<file path="config.mk">
export PLATFORM = ihp-sg13g2
export DESIGN_NAME = uart1_rx
export DESIGN_NICKNAME = d
export VERILOG_FILES = /design/src/rtl/uart1_rx.sv
export SDC_FILE = /design/constraint.sdc
export NUM_CORES = 1
export LEC_CHECK = 0
export ABC_AREA = 1
export BUFFER_PORTS_ARGS = -buffer_cell sg13g2_buf_2
export CORE_AREA = 18 18 81 84
export DETAILED_ROUTE_END_ITERATION = 8
export DIE_AREA = 0 0 99 102
export PLACE_DENSITY = 0.81
export SLEW_MARGIN = 0
export SYNTH_ARGS = -nofsm -noshare
export SYNTH_HDL_FRONTEND = slang
export SYNTH_SLANG_ARGS = --single-unit
</file>
<file path="constraint.sdc">
create_clock -name clk -period 1.6 [get_ports clk]
set_clock_uncertainty 0.05 [all_clocks]
set_input_delay 0.32 -clock clk [delete_from_list [all_inputs] [get_ports clk]]
set_output_delay 0.32 -clock clk [all_outputs]
set_load 0.01 [all_outputs]
</file>
<file path="src/rtl/uart1_rx.sv">
// UART1 serial receiver: start, 8 data bits LSB first, even parity, one stop bit.
// Each completed frame is reported with a one-cycle rx_valid pulse and held status flags.
module uart1_rx #(
  parameter int CLKS_PER_BIT = 1
) (
  input  logic       clk,
  input  logic       rst,
  input  logic       serial_in,
  output logic [7:0] rx_data,
  output logic       rx_valid,
  output logic       parity_err,
  output logic       frame_err,
  output logic       busy
);

  // state  | meaning
  // IDLE   | line idle, waiting for a 0 to mark a start bit
  // START  | timing out the remainder of the start bit, false-start check at mid-bit
  // DATA   | sampling the 8 data bits, LSB first
  // PARITY | sampling the parity bit
  // STOP   | sampling the stop bit and publishing the frame
  // BREAK  | line held low after a bad stop bit; wait for it to return high

  localparam int            CW   = $clog2(CLKS_PER_BIT) + 1;
  localparam logic [CW-1:0] LAST = CW'(CLKS_PER_BIT - 1);
  localparam logic [CW-1:0] HALF = CW'((CLKS_PER_BIT - 1) / 2);

  typedef enum logic [2:0] {IDLE, START, DATA, PARITY, STOP, BREAK} state_t;

  state_t        state, state_nx;
  logic [CW-1:0] cnt, cnt_nx;
  logic [3:0]    bit_cnt, bit_cnt_nx;
  logic [7:0]    shift, shift_nx;
  logic          par_bit, par_nx;
  logic          done;
  logic          at_half, at_last;

  assign at_half = (cnt == HALF);
  assign at_last = (cnt == LAST);
  assign busy    = (state != IDLE);

  always_ff @(posedge clk or posedge rst) begin
    if (rst) begin
      state      <= IDLE;
      cnt        <= '0;
      bit_cnt    <= '0;
      shift      <= '0;
      par_bit    <= 1'b0;
      rx_data    <= 8'h00;
      rx_valid   <= 1'b0;
      parity_err <= 1'b0;
      frame_err  <= 1'b0;
    end else begin
      state    <= state_nx;
      cnt      <= cnt_nx;
      bit_cnt  <= bit_cnt_nx;
      shift    <= shift_nx;
      par_bit  <= par_nx;
      rx_valid <= done;
      if (done) begin
        rx_data    <= shift;
        parity_err <= par_bit ^ (^shift);
        frame_err  <= ~serial_in;
      end
    end
  end

  always_comb begin
    state_nx   = state;
    cnt_nx     = at_last ? '0 : cnt + 1'b1;
    bit_cnt_nx = bit_cnt;
    shift_nx   = shift;
    par_nx     = par_bit;
    done       = 1'b0;
    case (state)
      IDLE: begin
        cnt_nx = '0;
        if (!serial_in) begin
          // With one clock per bit the start bit is already over, so the counter
          // restarts at 0 for the first data bit instead of counting on.
          cnt_nx     = (CLKS_PER_BIT == 1) ? '0 : CW'(1);
          bit_cnt_nx = '0;
          state_nx   = (CLKS_PER_BIT == 1) ? DATA : START;
        end
      end
      START: begin
        if (HALF != '0 && at_half && serial_in) begin
          state_nx = IDLE;
          cnt_nx   = '0;
        end else if (at_last) begin
          state_nx   = DATA;
          bit_cnt_nx = '0;
        end
      end
      DATA: begin
        if (at_half) shift_nx = {serial_in, shift[7:1]};
        if (at_last) begin
          if (bit_cnt == 4'd7) state_nx = PARITY;
          else                 bit_cnt_nx = bit_cnt + 4'd1;
        end
      end
      PARITY: begin
        if (at_half) par_nx = serial_in;
        if (at_last) state_nx = STOP;
      end
      STOP: begin
        if (at_half) begin
          done     = 1'b1;
          cnt_nx   = '0;
          state_nx = serial_in ? IDLE : BREAK;
        end
      end
      BREAK: begin
        cnt_nx = '0;
        if (serial_in) state_nx = IDLE;
      end
      default: begin
        state_nx = IDLE;
        cnt_nx   = '0;
      end
    endcase
  end

endmodule

</file>
Word-level counts from Yosys, hierarchy flattened
Index checks and enable logic that the tools add are counted.

cells by class
  $add $sub $neg = 2
  mux-type cells = 19
  bitwise operators = 3
  reduce and logical (&&, ||, !) cells = 9
  eq/ne operators = 14

operator list
  kind                                                                    number
  3-bit 2-to-1 mux                                                        8
  3-bit case mux with 6 select lines                                      1
  4-bit 2-to-1 mux                                                        4
  2-bit inequality test (second input constant)                           8
  4-bit case mux with 3 select lines                                      1
  8-bit XOR reduction                                                     1
  7-bit AND reduction                                                     1
  3-bit by 2-bit equality test with 1-bit output (second input constant)  2
  3-bit equality test (second input constant)                             2
  3-bit nonzero test                                                      2
  5-bit AND reduction                                                     1
  4-bit by 1-bit adder with 4-bit output (second input constant)          1
  4-bit by 3-bit equality test with 1-bit output (second input constant)  1
  1-bit 2-to-1 mux                                                        4
  2-bit AND reduction                                                     2
  3-bit by 1-bit equality test with 1-bit output (second input constant)  1
  3-bit zero test                                                         1
  3-bit OR reduction                                                      1
  1-bit NOT                                                               2
  1-bit case mux with 2 select lines                                      1
  1-bit adder (second input constant)                                     1
  1-bit XOR                                                               1

word-level totals
  output and inout port bits = 12
  bits of input ports = 3
  flip-flop bits (word level) = 28
  word-level logic and storage cells = 56

Logic depth before layout (Yosys ltp)
Gate-level depths: netlist of the first run.

  word-level depth = 4
  gate-level depth with buffers = 10
  depth with buffers taken out = 10

Worst setup path after synthesis of the first run
No wires, ideal clock.

  kind = input to register
  start point = in serial_in
  end point = reg bit_cnt[2]
  setup time = 0.120 ns
  cell stages on the path = 7
  data required time = 1.430 ns
  arrival time = 0.686 ns
  slack = 0.744 ns
  buffers on the path = 0
  cells stage by stage = nand3_1 -> nand2_2 -> nor2_2 -> nand2_2 -> inv_2 -> nand2_2 -> a21oi_2

on the way
  word-level cells in the longest chain between the ends = 2

RTL lines
  element                                 RTL line  text
  start: declaration                      8         input logic serial_in,
  2-bit inequality test (no source line)  --
  5-bit AND reduction (no source line)    --
  end signal: assignment                  56        bit_cnt <= bit_cnt_nx;
  end: declaration                        32        logic [3:0] bit_cnt, bit_cnt_nx;

Every way passes these cells.
A chain may end at the register's enable or synchronous reset.

Worst setup path in the final report of the first run
  start point = reg state[1]
  end point = reg shift[1]

on the way
  word-level cells in the longest chain between the ends = 2

RTL lines
  element                                         RTL line  text
  start: declaration                              30        state_t state, state_nx;
  start signal: assignment                        54        state <= state_nx;
  3-bit by 2-bit equality test with 1-bit output  75        case (state)
  2-bit AND reduction (no source line)            --
  end signal: assignment                          57        shift <= shift_nx;
  end: declaration                                33        logic [7:0] shift, shift_nx;

Every way passes these cells.

==> results of run 1 <==
## cells by family after synthesis
kind of cell | after synthesis
and+or+nand+nor | 50
DFF | 27
AOI/OAI and AO/OA | 25
buffers and inverters | 23
xor gates and xnor gates | 4
muxes | 1
## sequential cells by signal (all words and copies together), names as in the netlist
signal and count:
shift 8, state 3, parity_err 1, rx_valid 1, frame_err 1, bit_cnt 4
rx_data 8, par_bit 1
## tightest hold or removal path, cell delays in order
cell	delay [ps]
sg13g2_buf_2	70
sg13g2_nand2_1	40
sg13g2_o21ai_1	40
## where the power goes
part	total [W]	switching (W)	internal [W]
logic	0.000774	0.000447	0.000327
clock network	0.000197	0.000133	0.0000648
registers	0.00141	0.000123	0.00129
total	0.00238	0.000703	0.00168
## final cells by class
cell class                      count  area (sq um)
Clock inverter                      1          5.44
Fill cell                         214          1580
Timing Repair Buffer               22           185
Multi-Input combinational cell     80           748
Sequential cell                    27          1320
Clock buffer                        5          45.4
Inverter                           20           123
## worst max path at each step
stage	from	to	slack [ps]	cells after the start
finish	state[1]$_DFFE_PP0P_	shift[1]$_DFFE_PP0P_	460	6
global route	state[1]$_DFFE_PP0P_	shift[1]$_DFFE_PP0P_	410	6
CTS	state[1]$_DFFE_PP0P_	shift[1]$_DFFE_PP0P_	470	6
detailed placement	state[1]$_DFFE_PP0P_	shift[1]$_DFFE_PP0P_	510	6
global placement	rst	par_bit$_DFFE_PP0P_	610	3
floorplan	rst	bit_cnt[0]$_DFFE_PP0P_	560	1
## per-layer routing
| metal | GRT usage [%] | vias up |
|---|---|---|
| Metal1 | - | 485 |
| Metal3 | 7.84 | 16 |
| Metal5 | 0 | - |
| Metal4 | 0 | 0 |
| Metal2 | 12.5 | 389 |
## through the flow
| stage | std cells | setup WS (ps) | util [%] | power [W] | cell area (sq um) |
|---|---|---|---|---|---|
| 2_1_floorplan | 130 | 557 | - | 0.00201 | 2250 |
| 3_3_place_gp | 149 | 606 | 59.3 | 0.00216 | 2380 |
| 3_5_place_dp | 149 | 511 | 59.3 | 0.00220 | 2380 |
| 4_1_cts | 155 | 470 | 60.6 | 0.00240 | 2430 |
| 5_1_grt | 155 | 409 | 60.6 | 0.00254 | 2430 |
| 6_report | 155 | 455 | 60.6 | 0.00238 | 2430 |
## cells in the final DEF (no fill, tap or decap), types with 2 or more instances in the layout
cell type,instances
sg13g2_dfrbpq_1,27
sg13g2_o21ai_1,17
sg13g2_xnor2_1,4
sg13g2_nand3_1,7
sg13g2_a21oi_1,6
sg13g2_nand2_2,6
sg13g2_inv_1,13
sg13g2_nor3_2,2
sg13g2_inv_2,8
sg13g2_nand2_1,27
sg13g2_buf_2,19
sg13g2_nor2_2,2
sg13g2_nand2b_1,2
sg13g2_buf_1,8
==> load_flow_metrics.sql, run 1 <==
INSERT INTO impl_metrics (metric_group, metric, value, unit) VALUES
('route', 'drt_iter0_markers', '77', ''),
('hold_path', 'min_delay_worst_endpoint', 'shift[7]$_DFFE_PP0P_', ''),
('yosys', 'synthDominantCellAreaShare', '58.9', '%'),
('timing', 'fin_crit', '1140', 'ps'),
('worst_setup_path', 'top_fanout_value_on_the_critical_path', '8', ''),
('yosys', 'post_synth_most_frequent_cells', '27 x sg13g2_dfrbpq_1, 27 x sg13g2_nand2_1, 17 x sg13g2_o21ai_1', ''),
('worst_setup_path', 'critical_path_buf_inv_count', '3', ''),
('place', 'post-dp-hpwl', '2480', 'microns'),
('timing', 'accumulated_negative_setup_slack', '0', 'ps'),
('yosys', 'mapped_avg_cell_area', '17.3', 'sq um'),
('worst_setup_path', 'r2r_end', 'shift[1]$_DFFE_PP0P_', ''),
('status', 'outcome', 'completed', ''),
('cts', 'postCtsResizedCells', '0', ''),
('grt', 'grt_remaining_overflow', '0', ''),
('pwr', 'pwr_density_cell', '981', 'nW/um^2'),
('grt', 'grt_pass1_vias', '926', ''),
('hold_path', 'holdCritStartpoint', 'serial_in', ''),
('timing', 'finalSetupViolCount', '0', ''),
('timing', 'timing_hold_violations_final', '0', ''),
('yosys', 'synth.mux.area_fraction', '0.808', '%'),
('yosys', 'synth_top_cells_by_area', 'sg13g2_dfrbpq_1 59%, sg13g2_nand2_1 8.7%, sg13g2_o21ai_1 6.9%, sg13g2_inv_1 2.9%, sg13g2_nand2_2 2.9%', ''),
('yosys', 'number_of_warnings_issued_by_yosys', '1', ''),
('floorplanning', 'number_of_well_taps', '0', ''),
('grt', 'grt_pass1_wl', '5440', 'microns'),
('yosys', 'synth.distinct_cells', '21', ''),
('hold_path', 'min_delay_path_depth', '3', ''),
('route', 'wl_metal2', '1700', 'microns'),
('route', 'dr.pass1.iters', '4', ''),
('cts', 'root_buffer', 'sg13g2_buf_2', ''),
('worst_setup_path', 'worstPathCellList', 'inv_2 -> nor3_2 -> buf_1 -> buf_1 -> nand2_1 -> o21ai_1', ''),
('floorplanning', 'die_area', '10100', 'sq um'),
('worst_setup_path', 'reg2reg_from', 'state[1]$_DFFE_PP0P_', ''),
('floorplanning', 'dieHeight', '102', 'microns'),
('route', 'drc_errors', '0', ''),
('worst_setup_path', 'worstSetupStartpointType', 'flop', ''),
('route', 'vias', '890', ''),
('route', 'drt-vias-per-instance', '5.74', ''),
('worst_setup_path', 'critPathMaxStageDelay', '250', 'ps'),
('yosys', 'synth.net_count', '133', ''),
('floorplanning', 'top_level_ports', '15', ''),
('yosys', 'ys_dominant_reg_cell', 'sg13g2_dfrbpq_1', ''),
('layout', 'antenna_cells', '0', ''),
('worst_setup_path', 'criticalPathCategory', 'reg2reg', ''),
('pwr', 'worst_ir_drop_vdd', '11.9', 'mV'),
('floorplanning', 'placeableCoreArea', '4010', 'sq um'),
('timing', 'grt_setup_unrepaired', 'no', ''),
('timing', 'fmax', '873', 'MHz'),
('worst_setup_path', 'critical_path.top_delay_family', 'buffers and inverters', ''),
('yosys', 'yosys.area_share.xor_xnor', '2.58', '%'),
('worst_setup_path', 'crit_required', '1630', 'ps'),
('route', 'metal3_wire_length', '1420', 'microns'),
('place', 'port_buffers', '14', ''),
('place', 'global_placement_routability_congestion', '0.455', ''),
('timing', 'timing.hold.ws', '228', 'ps'),
('cts', 'cts_buffer_depth', '2', ''),
('yosys', 'post_synth_instance_area', '2250', 'sq um'),
('layout', 'drive_gt1_share', '25.2', '%'),
('cts', 'cts_sinks', '27', ''),
('timing', 'final_max_slew_viol_count', '0', ''),
('worst_setup_path', 'timing.reg2reg.worst_path_depth', '6', ''),
('cts', 'cts_tree', 'done', ''),
('worst_setup_path', 'worst_ep_arrival_time', '1170', 'ps'),
('cts', 'postCtsSetupRepairBufs', '0', ''),
('yosys', 'synth_compound_gate_area_share', '10.4', '%'),
('worst_setup_path', 'crit_end_element', 'flop', ''),
('timing', 'number_of_max_fanout_violations_in_the_final_report', '0', ''),
('yosys', 'synth.yosys.seq_area_share', '58.9', '%'),
('grt', 'grtUsageTotal', '4.96', '%'),
('yosys', 'synth_cells', '130', ''),
('cts', 'cts-buffers-inserted', '5', ''),
('run', 'max-cap-violations', '0', '');
Power figures use the tool's default switching activity.
==> run 2: changes to the inputs <==
Settings changed: CORE_AREA 18 18 81 84 to default, CORE_UTILIZATION from default to 56, DIE_AREA 0 0 99 102 to default, PLACE_DENSITY 0.81 to 0.8.
Clock period 1.6 ns to 1.16 ns, I/O delays scaled along.
==> load_flow_metrics.sql, run 2 (synthesized netlist as in run 1, its figures left out) <==
INSERT INTO impl_metrics (metric_group, metric, value, unit) VALUES
('floorplanning', 'number_of_well_taps', '0', ''),
('run', 'max-cap-violations', '0', ''),
('worst_setup_path', 'crit_end_element', 'flop', ''),
('timing', 'measured_slew_at_the_worst_slew_check_pin', '184', 'ps'),
('cts', 'cts_tree', 'done', ''),
('worst_setup_path', 'worst_ep_arrival_time', '1030', 'ps'),
('layout', 'multi_input_logic_area', '748', 'sq um'),
('place', 'post-dp-hpwl', '2470', 'microns'),
('place', 'global_placement_routability_congestion', '0.455', ''),
('floorplanning', 'placeableCoreArea', '3800', 'sq um'),
('layout', 'final_cells', '156', ''),
('route', 'drc_errors', '0', ''),
('cts', 'cts_buffer_depth', '2', ''),
('timing', 'maxSlewHeadroom', '92.7', '%'),
('pwr', 'worst_ir_drop_vdd', '29.8', 'mV'),
('layout', 'finish.net_count', '160', ''),
('layout', 'final_core_utilization', '64.2', '%'),
('floorplanning', 'top_level_ports', '15', ''),
('worst_setup_path', 'criticalPathCategory', 'reg2reg', ''),
('pwr', 'pwr_density_cell', '1340', 'nW/um^2'),
('grt', 'global_route.usage.metal3', '8.28', '%'),
('route', 'antenna_left', '0', ''),
('grt', 'grt_pass1_vias', '889', ''),
('route', 'routed-wl-metal4', '14', 'microns'),
('floorplanning', 'placement_rows', '16', ''),
('route', 'drt-vias-per-instance', '5.66', ''),
('route', 'routed_wire_length_per_instance', '20.1', 'microns'),
('grt', 'antenna_found_initial', '0', ''),
('floorplanning', 'dieHeight', '98.3', 'microns'),
('timing', 'timing_hold_violations_final', '0', ''),
('layout', 'drive_gt1_share', '26.9', '%'),
('timing', 'finalSetupViolCount', '0', ''),
('route', 'wl_metal2', '1710', 'microns'),
('grt', 'grtUsageTotal', '5.18', '%'),
('pwr', 'power.leakage', '98.9', 'nW'),
('pwr', 'design_power_total', '0.00327', 'W'),
('cts', 'cts-buffers-inserted', '5', ''),
('floorplanning', 'die_area', '9670', 'sq um'),
('layout', 'num-fill-cells', '183', ''),
('route', 'dr.pass1.iters', '4', ''),
('timing', 'finalCritPeriodShare', '86.0', '%'),
('layout', 'area_growth', '8.72', '%'),
('floorplanning', 'starting_utilization_of_the_core_area', '59.1', '%'),
('worst_setup_path', 'worstSetupStartpointType', 'flop', ''),
('cts', 'cts_sinks', '27', ''),
('layout', 'largest_registers', 'rx_data: 8 flops, shift: 8 flops, bit_cnt: 4 flops', ''),
('worst_setup_path', 'top_fanout_value_on_the_critical_path', '7', ''),
('cts', 'cts_hold_repair.buffers', '0', ''),
('timing', 'grt_setup_unrepaired', 'no', ''),
('route', 'drt-total-wl', '3130', 'microns'),
('floorplanning', 'die_x', '98.3', 'microns'),
('cts', 'postCtsResizedCells', '0', ''),
('timing', 'number_of_max_fanout_violations_in_the_final_report', '0', ''),
('place', 'port_buffers', '14', ''),
('layout', 'layout.cells.most_common_list', '27 x sg13g2_nand2_1, 27 x sg13g2_dfrbpq_1, 22 x sg13g2_buf_2, 17 x sg13g2_o21ai_1, 13 x sg13g2_inv_1', ''),
('worst_setup_path', 'crit_required', '1190', 'ps'),
('grt', 'grt_pass1_wl', '5230', 'microns'),
('hold_path', 'min_path_type', 'in2reg', ''),
('cts', 'root_buffer', 'sg13g2_buf_2', ''),
('timing', 'accumulated_negative_setup_slack', '0', 'ps'),
('grt', 'metal4_usage', '0', '%'),
('timing', 'fin_crit', '998', 'ps'),
('place', 'post-place-cells', '150', ''),
('grt', 'grt_start_max_net_pins', '9', ''),
('cts', 'postCtsSetupRepairBufs', '0', ''),
('layout', 'antenna_cells', '0', ''),
('route', 'vias', '883', ''),
('grt', 'groute.layer.metal2.usage', '13.0', '%'),
('grt', 'grt_remaining_overflow', '0', ''),
('cts', 'ctsHtreeMaxLevel', '2', ''),
('timing', 'final_max_slew_viol_count', '0', ''),
('timing', 'fmax', '1000', 'MHz'),
('cts', 'clock_latency', '210', 'ps'),
('grt', 'grt-busiest-layer', 'Metal2', ''),
('layout', 'sequential_cell_area', '1320', 'sq um'),
('route', 'drt_iter0_markers', '34', ''),
('route', 'metal3_wire_length', '1410', 'microns'),
('status', 'outcome', 'completed', ''),
('cts', 'clk_pin_slew', '80', 'ps');
## run 2: report_power, final
| part | switching (W) | total [W] | internal (W) |
|---|---|---|---|
| Combinational | 0.000606 | 0.00107 | 0.000459 |
| Clock | 0.000177 | 0.000267 | 0.0000893 |
| Sequential | 0.000164 | 0.00194 | 0.00178 |
| Total | 0.000948 | 0.00327 | 0.00233 |
## run 2: area by class of cell
| cell class | instances | area share (%) |
|---|---|---|
| sequential | 27 | 54.2 |
| multi-input combinational | 80 | 30.6 |
| timing repair buffer | 23 | 8.10 |
| inverter | 20 | 5.05 |
| clock buffer | 5 | 1.86 |
| clock inverter | 1 | 0.223 |
## run 2: final timing paths
check                                             from                endpoint  slack, ps  cells after the start
worst max-delay path              state[1]$_DFFE_PP0P_    shift[1]$_DFFE_PP0P_        160                      6
worst min-delay path                         serial_in    shift[7]$_DFFE_PP0P_        170                      3
worst max register to register    state[1]$_DFFE_PP0P_    shift[1]$_DFFE_PP0P_        160                      6
worst min register to register  bit_cnt[3]$_DFFE_PP0P_  bit_cnt[3]$_DFFE_PP0P_        250                      2
max in group asynchronous                          rst   frame_err$_DFFE_PP0P_        520                      3
min in group asynchronous                          rst  rx_data[5]$_DFFE_PP0P_        320                      2
## run 2: per-stage QoR
step	hold WS [ps]	worst slack [ps]	instance area [sq um]
6_report	170	162	2440
5_1_grt	164	81.8	2440
4_1_cts	162	160	2440
3_5_place_dp	230	188	2390
3_3_place_gp	215	221	2390
2_1_floorplan	199	205	2250
## run 2: per-layer routing
layer	share of wire, %	vias up
Metal5	0	-
Metal4	0.45	0
Metal1	-	488
Metal2	55	391
Metal3	45	4
## run 2: critical path, stage by stage (launching register included)
cell and delay (ps):
sg13g2_dfrbpq_1 240, sg13g2_inv_2 50, sg13g2_nor3_2 110, sg13g2_buf_1 160, sg13g2_buf_1 150, sg13g2_nand2_1 70, sg13g2_o21ai_1 40
==> run 3: changes to the inputs <==
Settings changed: CORE_MARGIN from default to 24.
==> load_flow_metrics.sql, run 3 (synthesized netlist as in run 1, its figures left out) <==
INSERT INTO impl_metrics (metric_group, metric, value, unit) VALUES
('worst_setup_path', 'timing.reg2reg.worst_path_depth', '6', ''),
('layout', 'layout.cells.most_common_list', '27 x sg13g2_nand2_1, 27 x sg13g2_dfrbpq_1, 23 x sg13g2_buf_2, 17 x sg13g2_o21ai_1, 13 x sg13g2_inv_1', ''),
('timing', 'timing_hold_violations_final', '0', ''),
('grt', 'grt_start_max_net_pins', '9', ''),
('route', 'drt-vias-per-instance', '5.62', ''),
('place', 'port_buffers', '14', ''),
('cts', 'postCtsSetupRepairBufs', '0', ''),
('cts', 'clock_latency', '200', 'ps'),
('floorplanning', 'dieHeight', '111', 'microns'),
('place', 'pre_cts_ws', '170', 'ps'),
('grt', 'grt_pass1_vias', '933', ''),
('status', 'outcome', 'completed', ''),
('route', 'vias', '871', ''),
('worst_setup_path', 'worst_ep_arrival_time', '1050', 'ps'),
('cts', 'cts-buffers-inserted', '5', ''),
('route', 'routed_wire_length_per_instance', '20.0', 'microns'),
('timing', 'maxSlewHeadroom', '93.2', '%'),
('worst_setup_path', 'top_fanout_value_on_the_critical_path', '8', ''),
('floorplanning', 'starting_utilization_of_the_core_area', '59.1', '%'),
('run', 'max-cap-violations', '0', ''),
('place', 'post-dp-hpwl', '2410', 'microns'),
('route', 'antenna_left', '0', ''),
('layout', 'area_growth', '8.48', '%'),
('timing', 'measured_slew_at_the_worst_slew_check_pin', '170', 'ps'),
('layout', 'finish.net_count', '159', ''),
('floorplanning', 'die_area', '12400', 'sq um'),
('grt', 'grt_pass1_wl', '5320', 'microns'),
('place', 'global_placement_routability_congestion', '0.486', ''),
('worst_setup_path', 'reg2reg_from', 'state[1]$_DFFE_PP0P_', ''),
('route', 'drt_iter0_markers', '74', ''),
('route', 'wl_metal2', '1700', 'microns'),
('cts', 'postCtsResizedCells', '0', ''),
('route', 'dr.pass1.iters', '4', ''),
('worst_setup_path', 'r2r_end', 'shift[3]$_DFFE_PP0P_', ''),
('route', 'metal3_wire_length', '1380', 'microns'),
('cts', 'clk_pin_slew', '80', 'ps'),
('layout', 'drive_gt1_share', '27.7', '%'),
('cts', 'cts_tree', 'done', ''),
('timing', 'accumulated_negative_setup_slack', '0', 'ps'),
('layout', 'largest_registers', 'rx_data: 8 flops, shift: 8 flops, bit_cnt: 4 flops', ''),
('cts', 'root_buffer', 'sg13g2_buf_2', ''),
('cts', 'cts_buffer_depth', '2', ''),
('grt', 'grt_remaining_overflow', '0', ''),
('pwr', 'power.leakage', '94.5', 'nW'),
('worst_setup_path', 'worstSetupStartpointType', 'flop', ''),
('worst_setup_path', 'crit_path_start', 'state[1]$_DFFE_PP0P_', ''),
('timing', 'number_of_max_fanout_violations_in_the_final_report', '0', ''),
('pwr', 'pwr_density_cell', '1340', 'nW/um^2'),
('cts', 'ctsHtreeMaxLevel', '2', ''),
('route', 'drt-total-wl', '3110', 'microns'),
('timing', 'fmax', '975', 'MHz'),
('timing', 'final_max_slew_viol_count', '0', ''),
('floorplanning', 'placeableCoreArea', '3800', 'sq um'),
('timing', 'finalSetupViolCount', '0', ''),
('floorplanning', 'top_level_ports', '15', ''),
('grt', 'grtUsageTotal', '3.88', '%'),
('worst_setup_path', 'criticalPathCategory', 'reg2reg', ''),
('floorplanning', 'placement_rows', '16', ''),
('pwr', 'worst_ir_drop_vdd', '15.5', 'mV'),
('layout', 'antenna_cells', '0', ''),
('timing', 'finalCritPeriodShare', '88.4', '%'),
('cts', 'cts_sinks', '27', ''),
('grt', 'antenna_found_initial', '0', ''),
('route', 'drc_errors', '0', ''),
('timing', 'fin_crit', '1030', 'ps'),
('floorplanning', 'number_of_well_taps', '0', ''),
('floorplanning', 'die_x', '111', 'microns'),
('worst_setup_path', 'endpoint', 'shift[3]$_DFFE_PP0P_', ''),
('timing', 'grt_setup_unrepaired', 'no', ''),
('hold_path', 'min_path_type', 'in2reg', ''),
('worst_setup_path', 'crit_required', '1180', 'ps'),
('cts', 'cts_hold_repair.buffers', '0', ''),
('route', 'routed-wl-metal4', '24', 'microns'),
('worst_setup_path', 'r2r_setup_slack', '130', 'ps'),
('worst_setup_path', 'crit_end_element', 'flop', ''),
('timing', 'final_setup_slack_of_the_worst_path', '134', 'ps');
-- run 3: metal layers --
| layer | vias to the layer above | share of wire [%] | GRT usage [%] |
|---|---|---|---|
| Metal4 | 0 | 0.77 | 0 |
| Metal3 | 13 | 44 | 6.02 |
| Metal5 | - | 0 | 0 |
| Metal1 | 484 | - | - |
| Metal2 | 374 | 55 | 9.95 |
-- run 3: worst min path at each step --
stage                                 from                     end  slack [ps]  cells past startpoint
floorplan           bit_cnt[3]$_DFFE_PP0P_  bit_cnt[3]$_DFFE_PP0P_         200                      2
global placement    bit_cnt[3]$_DFFE_PP0P_  bit_cnt[3]$_DFFE_PP0P_         220                      2
global route                     serial_in    shift[7]$_DFFE_PP0P_         150                      3
detailed placement  bit_cnt[3]$_DFFE_PP0P_  bit_cnt[3]$_DFFE_PP0P_         220                      2
finish                           serial_in    shift[7]$_DFFE_PP0P_         160                      3
CTS                              serial_in    shift[7]$_DFFE_PP0P_         150                      3
-- run 3: worst max-delay path: stages (launching register included) --
cell             delay [ps]
sg13g2_dfrbpq_1         240
sg13g2_inv_2             50
sg13g2_nor3_2           120
sg13g2_buf_2            150
sg13g2_buf_1            170
sg13g2_nand2_1           80
sg13g2_o21ai_1           40
-- run 3: power breakdown --
| group | total, W | internal, W | switching, W |
|---|---|---|---|
| combinational | 0.00107 | 0.000458 | 0.000611 |
| clock | 0.000269 | 0.0000895 | 0.000179 |
| sequential | 0.00194 | 0.00178 | 0.000160 |
-- run 3: stage by stage --
stage | area (sq um) | hold slack, ps | std cells | power (W) | util [%]
2_1_floorplan | 2250 | 199 | 130 | 0.00278 | -
3_3_place_gp | 2390 | 216 | 149 | 0.00300 | 62.7
3_5_place_dp | 2390 | 217 | 149 | 0.00303 | 62.7
4_1_cts | 2440 | 151 | 155 | 0.00330 | 64.1
5_1_grt | 2440 | 154 | 155 | 0.00351 | 64.1
6_report | 2440 | 163 | 155 | 0.00327 | 64.1
-- run 3: cell type report --
type	count	area, sq um
clock buffers	5	45.4
clock inverters	1	5.44
fillers	205	1370
inverters	20	123
multi-input cells	80	748
flip-flops and latches	27	1320
repair buffers	22	192
